`config.mk`:
```
export PLATFORM = ihp-sg13g2
export DESIGN_NAME = mc_main_ctrl_fsm
export DESIGN_NICKNAME = d
export VERILOG_FILES = /design/src/rtl/mc_ctrl_pkg.sv /design/src/rtl/mc_imm_src_dec.sv /design/src/rtl/mc_main_ctrl_fsm.sv
export SDC_FILE = /design/constraint.sdc
export NUM_CORES = 1
export LEC_CHECK = 0
export ABC_AREA = 1
export ABC_CLOCK_PERIOD_IN_PS = 2650
export BUFFER_PORTS_ARGS = -buffer_cell sg13g2_buf_2
export CAP_MARGIN = 20
export CORE_MARGIN = 35
export CORE_UTILIZATION = 25
export DETAILED_ROUTE_END_ITERATION = 8
export GPL_TIMING_DRIVEN = 0
export PLACE_DENSITY = 0.43
export SLEW_MARGIN = 5
export SYNTH_ARGS = -nofsm -noshare
export SYNTH_HDL_FRONTEND = slang
export SYNTH_HIERARCHICAL = 1
export SYNTH_SLANG_ARGS = --single-unit
```
`constraint.sdc`:
```
create_clock -name clk -period 2.65 [get_ports clk]
set_clock_uncertainty 0.15 [all_clocks]
set_input_delay 0.1325 -clock clk [delete_from_list [all_inputs] [get_ports clk]]
set_output_delay 0.1325 -clock clk [all_outputs]
set_load 0.01 [all_outputs]
```
`src/rtl/mc_ctrl_pkg.sv`:
```
// Shared encodings for the multicycle RV32I main controller. The ALU decoder uses the same ALUOp values.
package mc_ctrl_pkg;

    typedef enum logic [3:0] {
        S_FETCH, S_DECODE, S_MEMADR, S_MEMREAD, S_MEMWB, S_MEMWRITE,
        S_EXEC_R, S_EXEC_I, S_JAL, S_ALUWB, S_BEQ
    } state_e;

    localparam logic [6:0] OP_LW  = 7'b0000011;
    localparam logic [6:0] OP_SW  = 7'b0100011;
    localparam logic [6:0] OP_R   = 7'b0110011;
    localparam logic [6:0] OP_I   = 7'b0010011;
    localparam logic [6:0] OP_JAL = 7'b1101111;
    localparam logic [6:0] OP_BEQ = 7'b1100011;

    localparam logic [1:0] ALUOP_ADD   = 2'b00;
    localparam logic [1:0] ALUOP_SUB   = 2'b01;
    localparam logic [1:0] ALUOP_FUNCT = 2'b10;

    localparam logic [1:0] RES_ALUOUT    = 2'b00;
    localparam logic [1:0] RES_DATA      = 2'b01;
    localparam logic [1:0] RES_ALURESULT = 2'b10;

    localparam logic [1:0] SRCA_PC    = 2'b00;
    localparam logic [1:0] SRCA_OLDPC = 2'b01;
    localparam logic [1:0] SRCA_RD1   = 2'b10;

    localparam logic [1:0] SRCB_RD2  = 2'b00;
    localparam logic [1:0] SRCB_IMM  = 2'b01;
    localparam logic [1:0] SRCB_FOUR = 2'b10;

    localparam logic [1:0] IMM_I = 2'b00;
    localparam logic [1:0] IMM_S = 2'b01;
    localparam logic [1:0] IMM_B = 2'b10;
    localparam logic [1:0] IMM_J = 2'b11;

    typedef struct packed {
        logic       pc_update;
        logic       branch;
        logic       adr_src;
        logic       mem_write;
        logic       ir_write;
        logic [1:0] result_src;
        logic [1:0] alu_src_a;
        logic [1:0] alu_src_b;
        logic [1:0] alu_op;
        logic       reg_write;
    } ctrl_t;

    function automatic ctrl_t state_ctrl(state_e s);
        ctrl_t c;
        c = '0;
        case (s)
            S_FETCH: begin
                c.ir_write   = 1'b1;
                c.pc_update  = 1'b1;
                c.alu_src_a  = SRCA_PC;
                c.alu_src_b  = SRCB_FOUR;
                c.alu_op     = ALUOP_ADD;
                c.result_src = RES_ALURESULT;
            end
            S_DECODE: begin
                c.alu_src_a = SRCA_OLDPC;
                c.alu_src_b = SRCB_IMM;
            end
            S_MEMADR: begin
                c.alu_src_a = SRCA_RD1;
                c.alu_src_b = SRCB_IMM;
            end
            S_MEMREAD:  c.adr_src = 1'b1;
            S_MEMWB: begin
                c.result_src = RES_DATA;
                c.reg_write  = 1'b1;
            end
            S_MEMWRITE: begin
                c.adr_src   = 1'b1;
                c.mem_write = 1'b1;
            end
            S_EXEC_R: begin
                c.alu_src_a = SRCA_RD1;
                c.alu_src_b = SRCB_RD2;
                c.alu_op    = ALUOP_FUNCT;
            end
            S_EXEC_I: begin
                c.alu_src_a = SRCA_RD1;
                c.alu_src_b = SRCB_IMM;
                c.alu_op    = ALUOP_FUNCT;
            end
            S_JAL: begin
                c.alu_src_a = SRCA_OLDPC;
                c.alu_src_b = SRCB_FOUR;
                c.pc_update = 1'b1;
            end
            S_ALUWB: begin
                c.result_src = RES_ALUOUT;
                c.reg_write  = 1'b1;
            end
            S_BEQ: begin
                c.alu_src_a = SRCA_RD1;
                c.alu_src_b = SRCB_RD2;
                c.alu_op    = ALUOP_SUB;
                c.branch    = 1'b1;
            end
            default: c = '0;
        endcase
        return c;
    endfunction

endpackage

```
`src/rtl/mc_imm_src_dec.sv`:
```
// Immediate-format select for the extend unit, decoded straight from the opcode.
module mc_imm_src_dec
    import mc_ctrl_pkg::*;
(
    input  logic [6:0] op,
    output logic [1:0] imm_src
);

    always_comb begin
        imm_src = IMM_I;
        case (op)
            OP_SW:   imm_src = IMM_S;
            OP_BEQ:  imm_src = IMM_B;
            OP_JAL:  imm_src = IMM_J;
            default: imm_src = IMM_I;
        endcase
    end

endmodule

```
`src/rtl/mc_main_ctrl_fsm.sv`:
```
// Multicycle RV32I main controller: Moore FSM, datapath controls and retired-instruction counter.
// Optional MC_MEM_STALL_EN adds a mem_ready handshake that stalls FETCH, MEMREAD and MEMWRITE.
module mc_main_ctrl_fsm
    import mc_ctrl_pkg::*;
#(
    parameter int CNT_W = 32
) (
    input  logic             clk,
    input  logic             rst_n,
    input  logic [6:0]       op,
    input  logic             zero,
`ifdef MC_MEM_STALL_EN
    input  logic             mem_ready,
`endif
    output logic             pc_write,
    output logic             adr_src,
    output logic             mem_write,
    output logic             ir_write,
    output logic [1:0]       result_src,
    output logic [1:0]       alu_src_a,
    output logic [1:0]       alu_src_b,
    output logic [1:0]       alu_op,
    output logic             reg_write,
    output logic [1:0]       imm_src,
    output logic             illegal,
    output logic [CNT_W-1:0] instret
);

    state_e           state_q, state_d;
    ctrl_t            ctrl_q, ctrl_d;
    logic [CNT_W-1:0] instret_q, instret_d;
    logic             retire;
    logic             mem_ok;
    logic             fetch_ok;
    logic             op_legal;

`ifdef MC_MEM_STALL_EN
    assign mem_ok = mem_ready;
`else
    assign mem_ok = 1'b1;
`endif

    assign op_legal = op inside {OP_LW, OP_SW, OP_R, OP_I, OP_JAL, OP_BEQ};

    always_comb begin
        state_d = state_q;
        retire  = 1'b0;
        case (state_q)
            S_FETCH:    if (mem_ok) state_d = S_DECODE;
            S_DECODE: begin
                case (op)
                    OP_LW, OP_SW: state_d = S_MEMADR;
                    OP_R:         state_d = S_EXEC_R;
                    OP_I:         state_d = S_EXEC_I;
                    OP_JAL:       state_d = S_JAL;
                    OP_BEQ:       state_d = S_BEQ;
                    default:      state_d = S_FETCH;
                endcase
            end
            S_MEMADR:   state_d = (op == OP_SW) ? S_MEMWRITE : S_MEMREAD;
            S_MEMREAD:  if (mem_ok) state_d = S_MEMWB;
            S_MEMWRITE: begin
                if (mem_ok) begin
                    state_d = S_FETCH;
                    retire  = 1'b1;
                end
            end
            S_MEMWB, S_ALUWB, S_BEQ: begin
                state_d = S_FETCH;
                retire  = 1'b1;
            end
            S_EXEC_R, S_EXEC_I, S_JAL: state_d = S_ALUWB;
            default:    state_d = S_FETCH;
        endcase
        instret_d = instret_q + {{(CNT_W-1){1'b0}}, retire};
        // Controls are registered alongside the state so outputs come straight off flops.
        ctrl_d    = state_ctrl(state_d);
    end

    always_ff @(posedge clk) begin
        if (!rst_n) begin
            state_q   <= S_FETCH;
            ctrl_q    <= state_ctrl(S_FETCH);
            instret_q <= '0;
        end else begin
            state_q   <= state_d;
            ctrl_q    <= ctrl_d;
            instret_q <= instret_d;
        end
    end

    // Only FETCH carries ir_write, so it doubles as the "this cycle waits on memory" flag.
    assign fetch_ok   = mem_ok | ~ctrl_q.ir_write;

    assign pc_write   = rst_n & ((ctrl_q.pc_update & fetch_ok) | (ctrl_q.branch & zero));
    assign ir_write   = rst_n & ctrl_q.ir_write & fetch_ok;
    assign adr_src    = rst_n & ctrl_q.adr_src;
    assign mem_write  = rst_n & ctrl_q.mem_write;
    assign reg_write  = rst_n & ctrl_q.reg_write;
    assign result_src = rst_n ? ctrl_q.result_src : 2'b00;
    assign alu_src_a  = rst_n ? ctrl_q.alu_src_a  : 2'b00;
    assign alu_src_b  = rst_n ? ctrl_q.alu_src_b  : 2'b00;
    assign alu_op     = rst_n ? ctrl_q.alu_op     : 2'b00;
    assign illegal    = rst_n & (state_q == S_DECODE) & ~op_legal;
    assign instret    = rst_n ? instret_q : '0;

    mc_imm_src_dec u_imm_src_dec (
        .op      (op),
        .imm_src (imm_src)
    );

endmodule
```
==> results.yml, run 1 <==
yosys:
  syn_inst: 374
  ys_ff_latch: 48
  synth.most_common_cell: "inv_1"
  yosysWarnings: 4
  synth.area.top_cells: "dfrbpq_1 (49%), nand2_1 (12%), inv_1 (10%)"
  synth-seq-area-share_pct: 49.0
  synth_top_area_cell: "dfrbpq_1"
  avgSynthCellArea_um2: 12.8
  synth_area_um2: 4800
  synth_cell_type_count: 24
  synth_common_cells: "inv_1 (90), nand2_1 (81), nor2_1 (52), dfrbpq_1 (48), nor3_1 (34)"
  synth_top_area_share_pct: 49.0
  synth_ff_type: "dfrbpq_1"
clocking:
  tritoncts: "done"
  cts_buffer_depth: 2
  clkTransAtPathRegs_ps: 50
  cts.sinks: 48
  clk_latency_ps: 240
  cts_root_buf: "buf_4"
  h-tree-depth: 3
  numCtsBuffers: 9
drt:
  vias_per_cell: 4.53
  drtAntennaViolNets: 0
  wl_per_cell_um: 20.2
  first_pass_iters: 4
  drt-initial-drc-count: 81
  drc: 0
  finalWirelength_mm: 10.4
  vias: 2337
sta:
  setup_viol: 0
  tightestPinTransition_ps: 218
  fin_setup_tns_ps: 0
  rsz0062_at_grt: "yes"
  finalHoldViolCount: 0
  drv_fanout: 0
  final.min_clock_period_ps: 2420
  fin_crit_sh_pct: 91.3
  fmax_ghz: 0.413
  holdWs_ps: 29.2
  slew_viol_final: 0
  relSlewSlack_pct: 91.3
floorplan:
  ios: 58
  initial_core_util_pct: 26.2
  tap_cells: 0
  core_um2: 18300
  fp.dieArea_um2: 43500
  std_cell_rows: 35
  die_h_um: 209
  die_w_um: 209
setup_path:
  r2r_setup_slack_ps: 230
  critPathArrivalTime_ps: 2380
  worstPathCellList: "xor2_1 > nand2_1 > nand2_2 > nand4_1 > nor3_2 > nand4_1 > nor3_2 > nand4_1 > buf_2 > nor3_2 > nand4_1 > buf_4 > nor3_2 > nand3_1 > nand2_1 > nand2_1 > nor2b_1"
  timing.rr.start: "state_q[1]"
  crit_buf_inv: 2
  start_kind: "flop"
  setup.worst_path.end: "instret_q[31]"
  ff2ff_path_depth: 17
  critPathMaxStageDelay_ps: 210
  cp_slowest_cell: "dfrbpq_2"
  cpLargestDelayFamily: "simple AND/OR/NAND/NOR gates"
  reg2reg_to: "instret_q[31]"
  critPathKind: "reg2reg"
  startpoint: "state_q[1]"
  cp_data_required_time_ps: 2610
  critPathMaxFanout: 4
  worst-path-stages: 17
  cp-end-kind: "flop"
placed_design:
  dpl.hpwl_mm: 8.51
  port_buffers: 56
  gp_congestion: 0.504
  dp.cells: 486
finish:
  drive_above_1_share_pct: 17.4
  area_delta_synth_final_pct: 25.5
  fin_cells: 516
  finalNetCount: 528
  final_util_pct: 33.0
  n_antenna_cell: 0
power:
  p_per_area_nw_per_um2: 222
  ir_drop_v: 0.00371
  p_leak_nw: 769
global_route:
  grt_pass1_vias: 2328
  grt_pass1_wl_mm: 15.2
  overflow: 0
  grt_antenna_before_repair: 0
  grt_max_degree: 9
  grt_usage_pct: 3.22
run:
  max-cap-violations: 0
status:
  outcome: "completed"
min_path:
  hp-start: "op[6]"
  hold_path_class: "in2reg"
==> metal layers <==
layer	routed length [um]	share of wire (%)	GRT usage, %	up-vias
Metal1	-	-	-	1382
Metal2	5980	57	8.33	937
Metal3	4370	42	4.91	18
Metal4	57	0.55	0	0
Metal5	0	0	0	-
==> timing repair <==
item	4_1_cts	5_1_grt
setup buffers	2	18
hold buffers	1	0
setup endpoints to repair	7	9
resized for setup	0	5
endpoints found under the hold margin	4	0
pin swaps	2	10
==> cells in the final DEF, fill, tap and decap left out, types with 2 or more instances in the layout <==
cell and count:
a21oi_1 8, and2_1 3, buf_1 37, buf_2 57, buf_4 10, dfrbpq_1 44, dfrbpq_2 4, inv_1 90
inv_4 2, nand2_1 81, nand2_2 4, nand2b_2 2, nand3_1 6, nand4_1 5, nor2_1 51, nor2_2 5
nor2b_1 9, nor3_1 34, nor3_2 4, o21ai_1 4, or2_1 2, tiehi 48
==> flip-flops by register name, indices dropped and copies added, names as in the netlist <==
signal,cells
state_q,4
ctrl_q,12
instret_q,32
==> worst register-to-register path: stages (launching register included) <==
cell and delay, ps:
dfrbpq_2 210, xor2_1 100, nand2_1 70, nand2_2 60
nand4_1 140, nor3_2 150, nand4_1 180, nor3_2 170
nand4_1 120, buf_2 110, nor3_2 150, nand4_1 130
buf_4 120, nor3_2 150, nand3_1 140, nand2_1 50
nand2_1 50, nor2b_1 60
==> area by class of cell <==
class	instances	area, um2
multi-input combinational	222	1850
tie	48	348
fill	1300	12300
clock buffer	9	131
timing repair buffer	86	744
buffer	10	72.6
inverter	93	519
sequential	48	2360
==> logic make-up (layout without fill, tap and decap cells) <==
logic type | Yosys count | after routing | share of synthesized area, %
AOI/OAI and AO/OA | 13 | 13 | 2.49
xor gates and xnor gates | 1 | 1 | 0.302
buffers and inverters | 103 | 198 | 12.3
DFF | 48 | 48 | 49.0
other | 1 | 48 | 0.151
and+or+nand+nor | 208 | 208 | 35.8
==> where the power goes <==
group | internal [mW] | switching (mW) | total [mW]
sequential | 0.983 | 0.00159 | 0.985
clock | 0.125 | 0.161 | 0.287
combinational | 0.0216 | 0.0442 | 0.0658
==> per-stage QoR <==
stage          total power [mW]  setup slack (ps)  area, um2
2_1_floorplan              1.03               414       5140
3_3_place_gp               1.06              -144       5650
3_5_place_dp               1.06              -145       5720
4_1_cts                    1.35              12.7       5880
5_1_grt                    1.39             -48.9       6030
6_report                   1.34               231       6030
==> worst min-delay path by stage <==
stage / to / slack (ps) / cells past startpoint
after global placement: instret_q[30] / 160 / 2
after floorplan: ctrl_q[2] / 120 / 3
after detailed placement: instret_q[30] / 160 / 2
after CTS: ctrl_q[2] / 10 / 4
final: ctrl_q[2] / 30 / 4
after global routing: ctrl_q[10] / 20 / 4
(Power assumes the default switching activity.)
==> run 2, diff against run 1 <==
- ABC_CLOCK_PERIOD_IN_PS: 2650 -> 2300
- clock period: 2.65 -> 2.3 ns (I/O delays scaled with it)
==> results.yml, run 2 (synthesis results as in run 1) <==
power:
  p_leak_nw: 761
  p_seq_share_pct: 73.5
  internal_power_mw: 1.30
  p_comb_share_pct: 5.0
  switching_share_pct: 15.6
  power.total_mw: 1.54
  ir_drop_v: 0.00596
  p_per_area_nw_per_um2: 249
  p_clk_share_pct: 21.5
  p_sw_mw: 0.240
placed_design:
  dpl_cell_area_um2: 5720
  post-place-ws_ps: -495
  port_buffers: 56
  gp_congestion: 0.504
  dpl.hpwl_mm: 8.51
  dp.cells: 486
setup_path:
  start_kind: "flop"
  worstPathCellList: "xor2_1 > nand2_1 > nand2_2 > nand4_1 > nor3_2 > nand4_1 > nor3_2 > nand4_1 > buf_2 > nor3_2 > nand4_1 > buf_4 > nor2_2 > nand2b_2 > nor2_2 > nand3_1 > nor2b_1"
  critPathArrivalTime_ps: 2200
  critPathKind: "reg2reg"
  critPathMaxFanout: 4
  critPathMaxStageDelay_ps: 200
  cp_common_cell: "nand4_1"
  cp_slowest_cell: "dfrbpq_2"
  cp-end-kind: "flop"
  cp_data_required_time_ps: 2270
finish:
  largest_reg_flops: 32
  largest_register: "instret_q"
  fin_cells: 527
  drive_above_1_share_pct: 20.9
  finish.instance_area_um2: 6190
  n_antenna_cell: 0
  mostFrequentLayoutCells: "inv_1 (88), nand2_1 (78), buf_2 (61)"
  reg.largest.list: "instret_q: 32 flops, ctrl_q: 12 flops, state_q: 4 flops"
  area_delta_synth_final_pct: 29.0
  final_common_cell: "inv_1"
  finalNetCount: 539
floorplan:
  core_um2: 18300
  tap_cells: 0
  ios: 58
  std_cell_rows: 35
  die_h_um: 209
  initial_core_util_pct: 26.2
  die_w_um: 209
  fp.dieArea_um2: 43500
global_route:
  grt_pass1_wl_mm: 15.5
  grt_pass1_vias: 2363
  grt_usage_pct: 3.27
  grt_max_degree: 9
  overflow: 0
  grt_antenna_before_repair: 0
drt:
  first_pass_iters: 4
  drt-initial-drc-count: 71
  drc: 0
  vias_per_cell: 4.50
  drtAntennaViolNets: 0
  finalWirelength_mm: 10.6
  wl_per_cell_um: 20.2
  vias: 2374
sta:
  fin_crit_sh_pct: 97.0
  relSlewSlack_pct: 91.7
  tightestPinTransition_ps: 207
  fmax_ghz: 0.448
  finalHoldViolCount: 0
  setup_viol: 0
  timing.final.ws_setup_ps: 68.9
  fin_setup_tns_ps: 0
  final.min_clock_period_ps: 2230
  slew_viol_final: 0
  rsz0062_at_grt: "yes"
  drv_fanout: 0
clocking:
  clkTransAtPathRegs_ps: 50
  cts_buffer_depth: 2
  tritoncts: "done"
  cts.sinks: 48
  clk_latency_ps: 240
  cts_root_buf: "buf_4"
  numCtsBuffers: 9
  h-tree-depth: 3
run:
  max-cap-violations: 0
status:
  outcome: "completed"
min_path:
  hold_path_class: "in2reg"
-- run 2: final cells by class --
cell class	instances	area, um2
repair buffers	97	840
tie cells	48	348
flip-flops and latches	48	2360
clock buffers	9	131
plain buffers	10	72.6
fillers	1292	12100
inverters	93	523
multi-input cells	222	1920
-- run 2: final timing paths --
| kind | start | endpoint | slack (ps) | cells past startpoint |
|---|---|---|---|---|
| setup / recovery | state_q[1] | instret_q[31] | 70 | 17 |
| hold / removal | op[5] | ctrl_q[3] | 40 | 4 |
| setup reg to reg | state_q[1] | instret_q[31] | 70 | 17 |
| hold reg to reg | instret_q[18] | instret_q[18] | 170 | 2 |
-- run 2: stage by stage --
stage | utilization, % | hold WS, ps
2_1_floorplan | - | 99.4
3_3_place_gp | 30.9 | 158
3_5_place_dp | 31.3 | 159
4_1_cts | 32.9 | 27.9
5_1_grt | 33.9 | 40.0
6_report | 33.9 | 35.4
-- run 2: repair_timing --
item,CTS,global route
hold buffers,2,0
gates resized for setup,9,16
endpoints found under the hold margin,5,0
cloned,0,0
pin swaps,17,18
setup buffers,15,16
endpoints found under the setup margin,13,16
-- run 2: power groups by stage --
stage,clock network [mW],registers [mW],logic (mW)
6_report,0.332,1.13,0.0769
5_1_grt,0.378,1.13,0.0890
4_1_cts,0.350,1.13,0.0787
3_5_place_dp,0,1.15,0.0752
3_3_place_gp,0,1.15,0.0701
2_1_floorplan,0,1.15,0.0429
-- run 2: critical path, delay by kind of cell, from the launching register on --
| family | cells | cell delay (ps) |
|---|---|---|
| buffers and inverters | 2 | 230 |
| and+or+nand+nor | 14 | 1430 |
| xor gates and xnor gates | 1 | 100 |
| DFF | 1 | 200 |
-- run 2: metal layers --
metal	wire length (um)	up-vias	global-route usage (%)
Metal1	-	1402	-
Metal2	6110	958	8.48
Metal3	4460	14	4.95
Metal4	44	0	0
Metal5	0	-	0
==> run 3, diff against run 2 <==
- ABC_CLOCK_PERIOD_IN_PS: 2300 -> 2500
- clock period: 2.3 -> 2.5 ns (I/O delays scaled with it)
==> results.yml, run 3 (synthesis results as in run 1) <==
sta:
  timing.final.ws_setup_ps: 224
  holdWs_ps: 22.2
  finalHoldViolCount: 0
  slew_viol_final: 0
  tightestPinTransition_ps: 223
  rsz0062_at_grt: "yes"
  fin_crit_sh_pct: 91.1
  setup_viol: 0
  final.min_clock_period_ps: 2280
  relSlewSlack_pct: 91.1
  fmax_ghz: 0.439
  drv_fanout: 0
setup_path:
  cp-end-kind: "flop"
  cp_data_required_time_ps: 2460
  ff2ff_path_depth: 17
  setup.worst_path.end: "instret_q[31]"
  critPathMaxStageDelay_ps: 210
  critPathMaxFanout: 4
  r2r_setup_slack_ps: 220
  worstPathCellList: "xor2_1 > nand2_1 > nand2_2 > nand4_1 > nor3_2 > nand4_1 > nor3_2 > nand4_1 > buf_2 > nor3_2 > nand4_1 > buf_4 > nor3_2 > nand3_1 > nand2_1 > nand2_1 > nor2b_1"
  reg2reg_to: "instret_q[31]"
  startpoint: "state_q[1]"
  critPathKind: "reg2reg"
  critPathArrivalTime_ps: 2240
  timing.rr.start: "state_q[1]"
  cp_slowest_cell: "dfrbpq_2"
  start_kind: "flop"
placed_design:
  dpl_cell_area_um2: 5720
  post-place-ws_ps: -295
  port_buffers: 56
  gp_congestion: 0.504
  dpl.hpwl_mm: 8.51
drt:
  first_pass_iters: 4
  drt-initial-drc-count: 84
  finalWirelength_mm: 10.5
  vias: 2334
  wl_per_cell_um: 20.3
  drtAntennaViolNets: 0
  vias_per_cell: 4.52
  drc: 0
floorplan:
  tap_cells: 0
  core_um2: 18300
  initial_core_util_pct: 26.2
  die_h_um: 209
  ios: 58
  fp.dieArea_um2: 43500
  die_w_um: 209
  std_cell_rows: 35
clocking:
  cts_root_buf: "buf_4"
  h-tree-depth: 3
  clkTransAtPathRegs_ps: 50
  numCtsBuffers: 9
  tritoncts: "done"
  cts_buffer_depth: 2
  cts.sinks: 48
  clk_latency_ps: 240
power:
  p_seq_share_pct: 73.6
  internal_power_mw: 1.20
  p_clk_share_pct: 21.5
  p_per_area_nw_per_um2: 235
  power.total_mw: 1.42
  p_leak_nw: 769
  p_comb_share_pct: 4.9
  switching_share_pct: 15.6
  ir_drop_v: 0.00577
  p_sw_mw: 0.221
finish:
  fillers: 1304
  finish.instance_area_um2: 6030
  final_util_pct: 33.0
  drive_above_1_share_pct: 17.4
  largest_reg_flops: 32
  n_antenna_cell: 0
  reg.largest.list: "instret_q: 32 flops, ctrl_q: 12 flops, state_q: 4 flops"
  final_common_cell: "inv_1"
  finalNetCount: 528
  area_delta_synth_final_pct: 25.5
  largest_register: "instret_q"
  mostFrequentLayoutCells: "inv_1 (90), nand2_1 (81), buf_2 (57)"
global_route:
  overflow: 0
  grt_pass1_wl_mm: 15.4
  grt_usage_pct: 3.25
  grt_max_degree: 9
  grt_pass1_vias: 2344
  grt_antenna_before_repair: 0
run:
  max-cap-violations: 0
status:
  outcome: "completed"
min_path:
  hold_path_class: "in2reg"
==> run 3: worst max-delay path: cells and delay by family, from the launching register on <==
kind | cells | cell delay (ps)
AND/OR/NAND/NOR | 14 | 1470
buffers and inverters | 2 | 220
flip-flops | 1 | 210
XOR/XNOR | 1 | 100
==> run 3: cell type report <==
cell class | count | area [um2] | area share (%)
sequential | 48 | 2360 | 39.1
multi-input combinational | 222 | 1850 | 30.8
timing repair buffer | 86 | 744 | 12.3
inverter | 93 | 519 | 8.61
tie | 48 | 348 | 5.78
clock buffer | 9 | 131 | 2.17
buffer | 10 | 72.6 | 1.20
==> run 3: repair_timing <==
action | CTS | global route
setup buffers | 8 | 12
pin swaps | 7 | 11
endpoints found under the setup margin | 9 | 11
hold buffers | 1 | 0
endpoints found under the hold margin | 4 | 0
resized for setup | 2 | 3
==> run 3: how the worst min path moves through the flow <==
stage | slack [ps] | cells after the start | end | start
5_1_grt | 10 | 4 | ctrl_q[10] | op[6]
4_1_cts | 7 | 4 | ctrl_q[2] | op[6]
6_report | 20 | 4 | ctrl_q[2] | op[6]
2_1_floorplan | 110 | 3 | ctrl_q[2] | op[6]
3_3_place_gp | 160 | 2 | instret_q[30] | instret_q[30]
3_5_place_dp | 160 | 2 | instret_q[30] | instret_q[30]
==> run 3: per-stage QoR <==
stage / instances / TNS (ps)
after CTS: 504 / 0
after detailed placement: 486 / -1790
after global placement: 477 / -1740
after global routing: 516 / -157
final: 516 / 0
after floorplan: 421 / 0
==> run 3: layer usage <==
layer   up-vias  global-route usage [%]  wire length, um  share of wire [%]
Metal1     1382                       -                -                  -
Metal5        -                       0                0                  0
Metal2      933                    8.40             5990                 57
Metal4        0                       0               67               0.64
Metal3       19                    4.94             4400                 42
==> run 3: power groups by stage <==
stage | Sequential, mW | Clock [mW] | Combinational, mW
global placement | 1.06 | 0 | 0.0645
finish | 1.04 | 0.305 | 0.0698
global route | 1.04 | 0.348 | 0.0808
CTS | 1.04 | 0.322 | 0.0703
detailed placement | 1.06 | 0 | 0.0692
floorplan | 1.06 | 0 | 0.0394
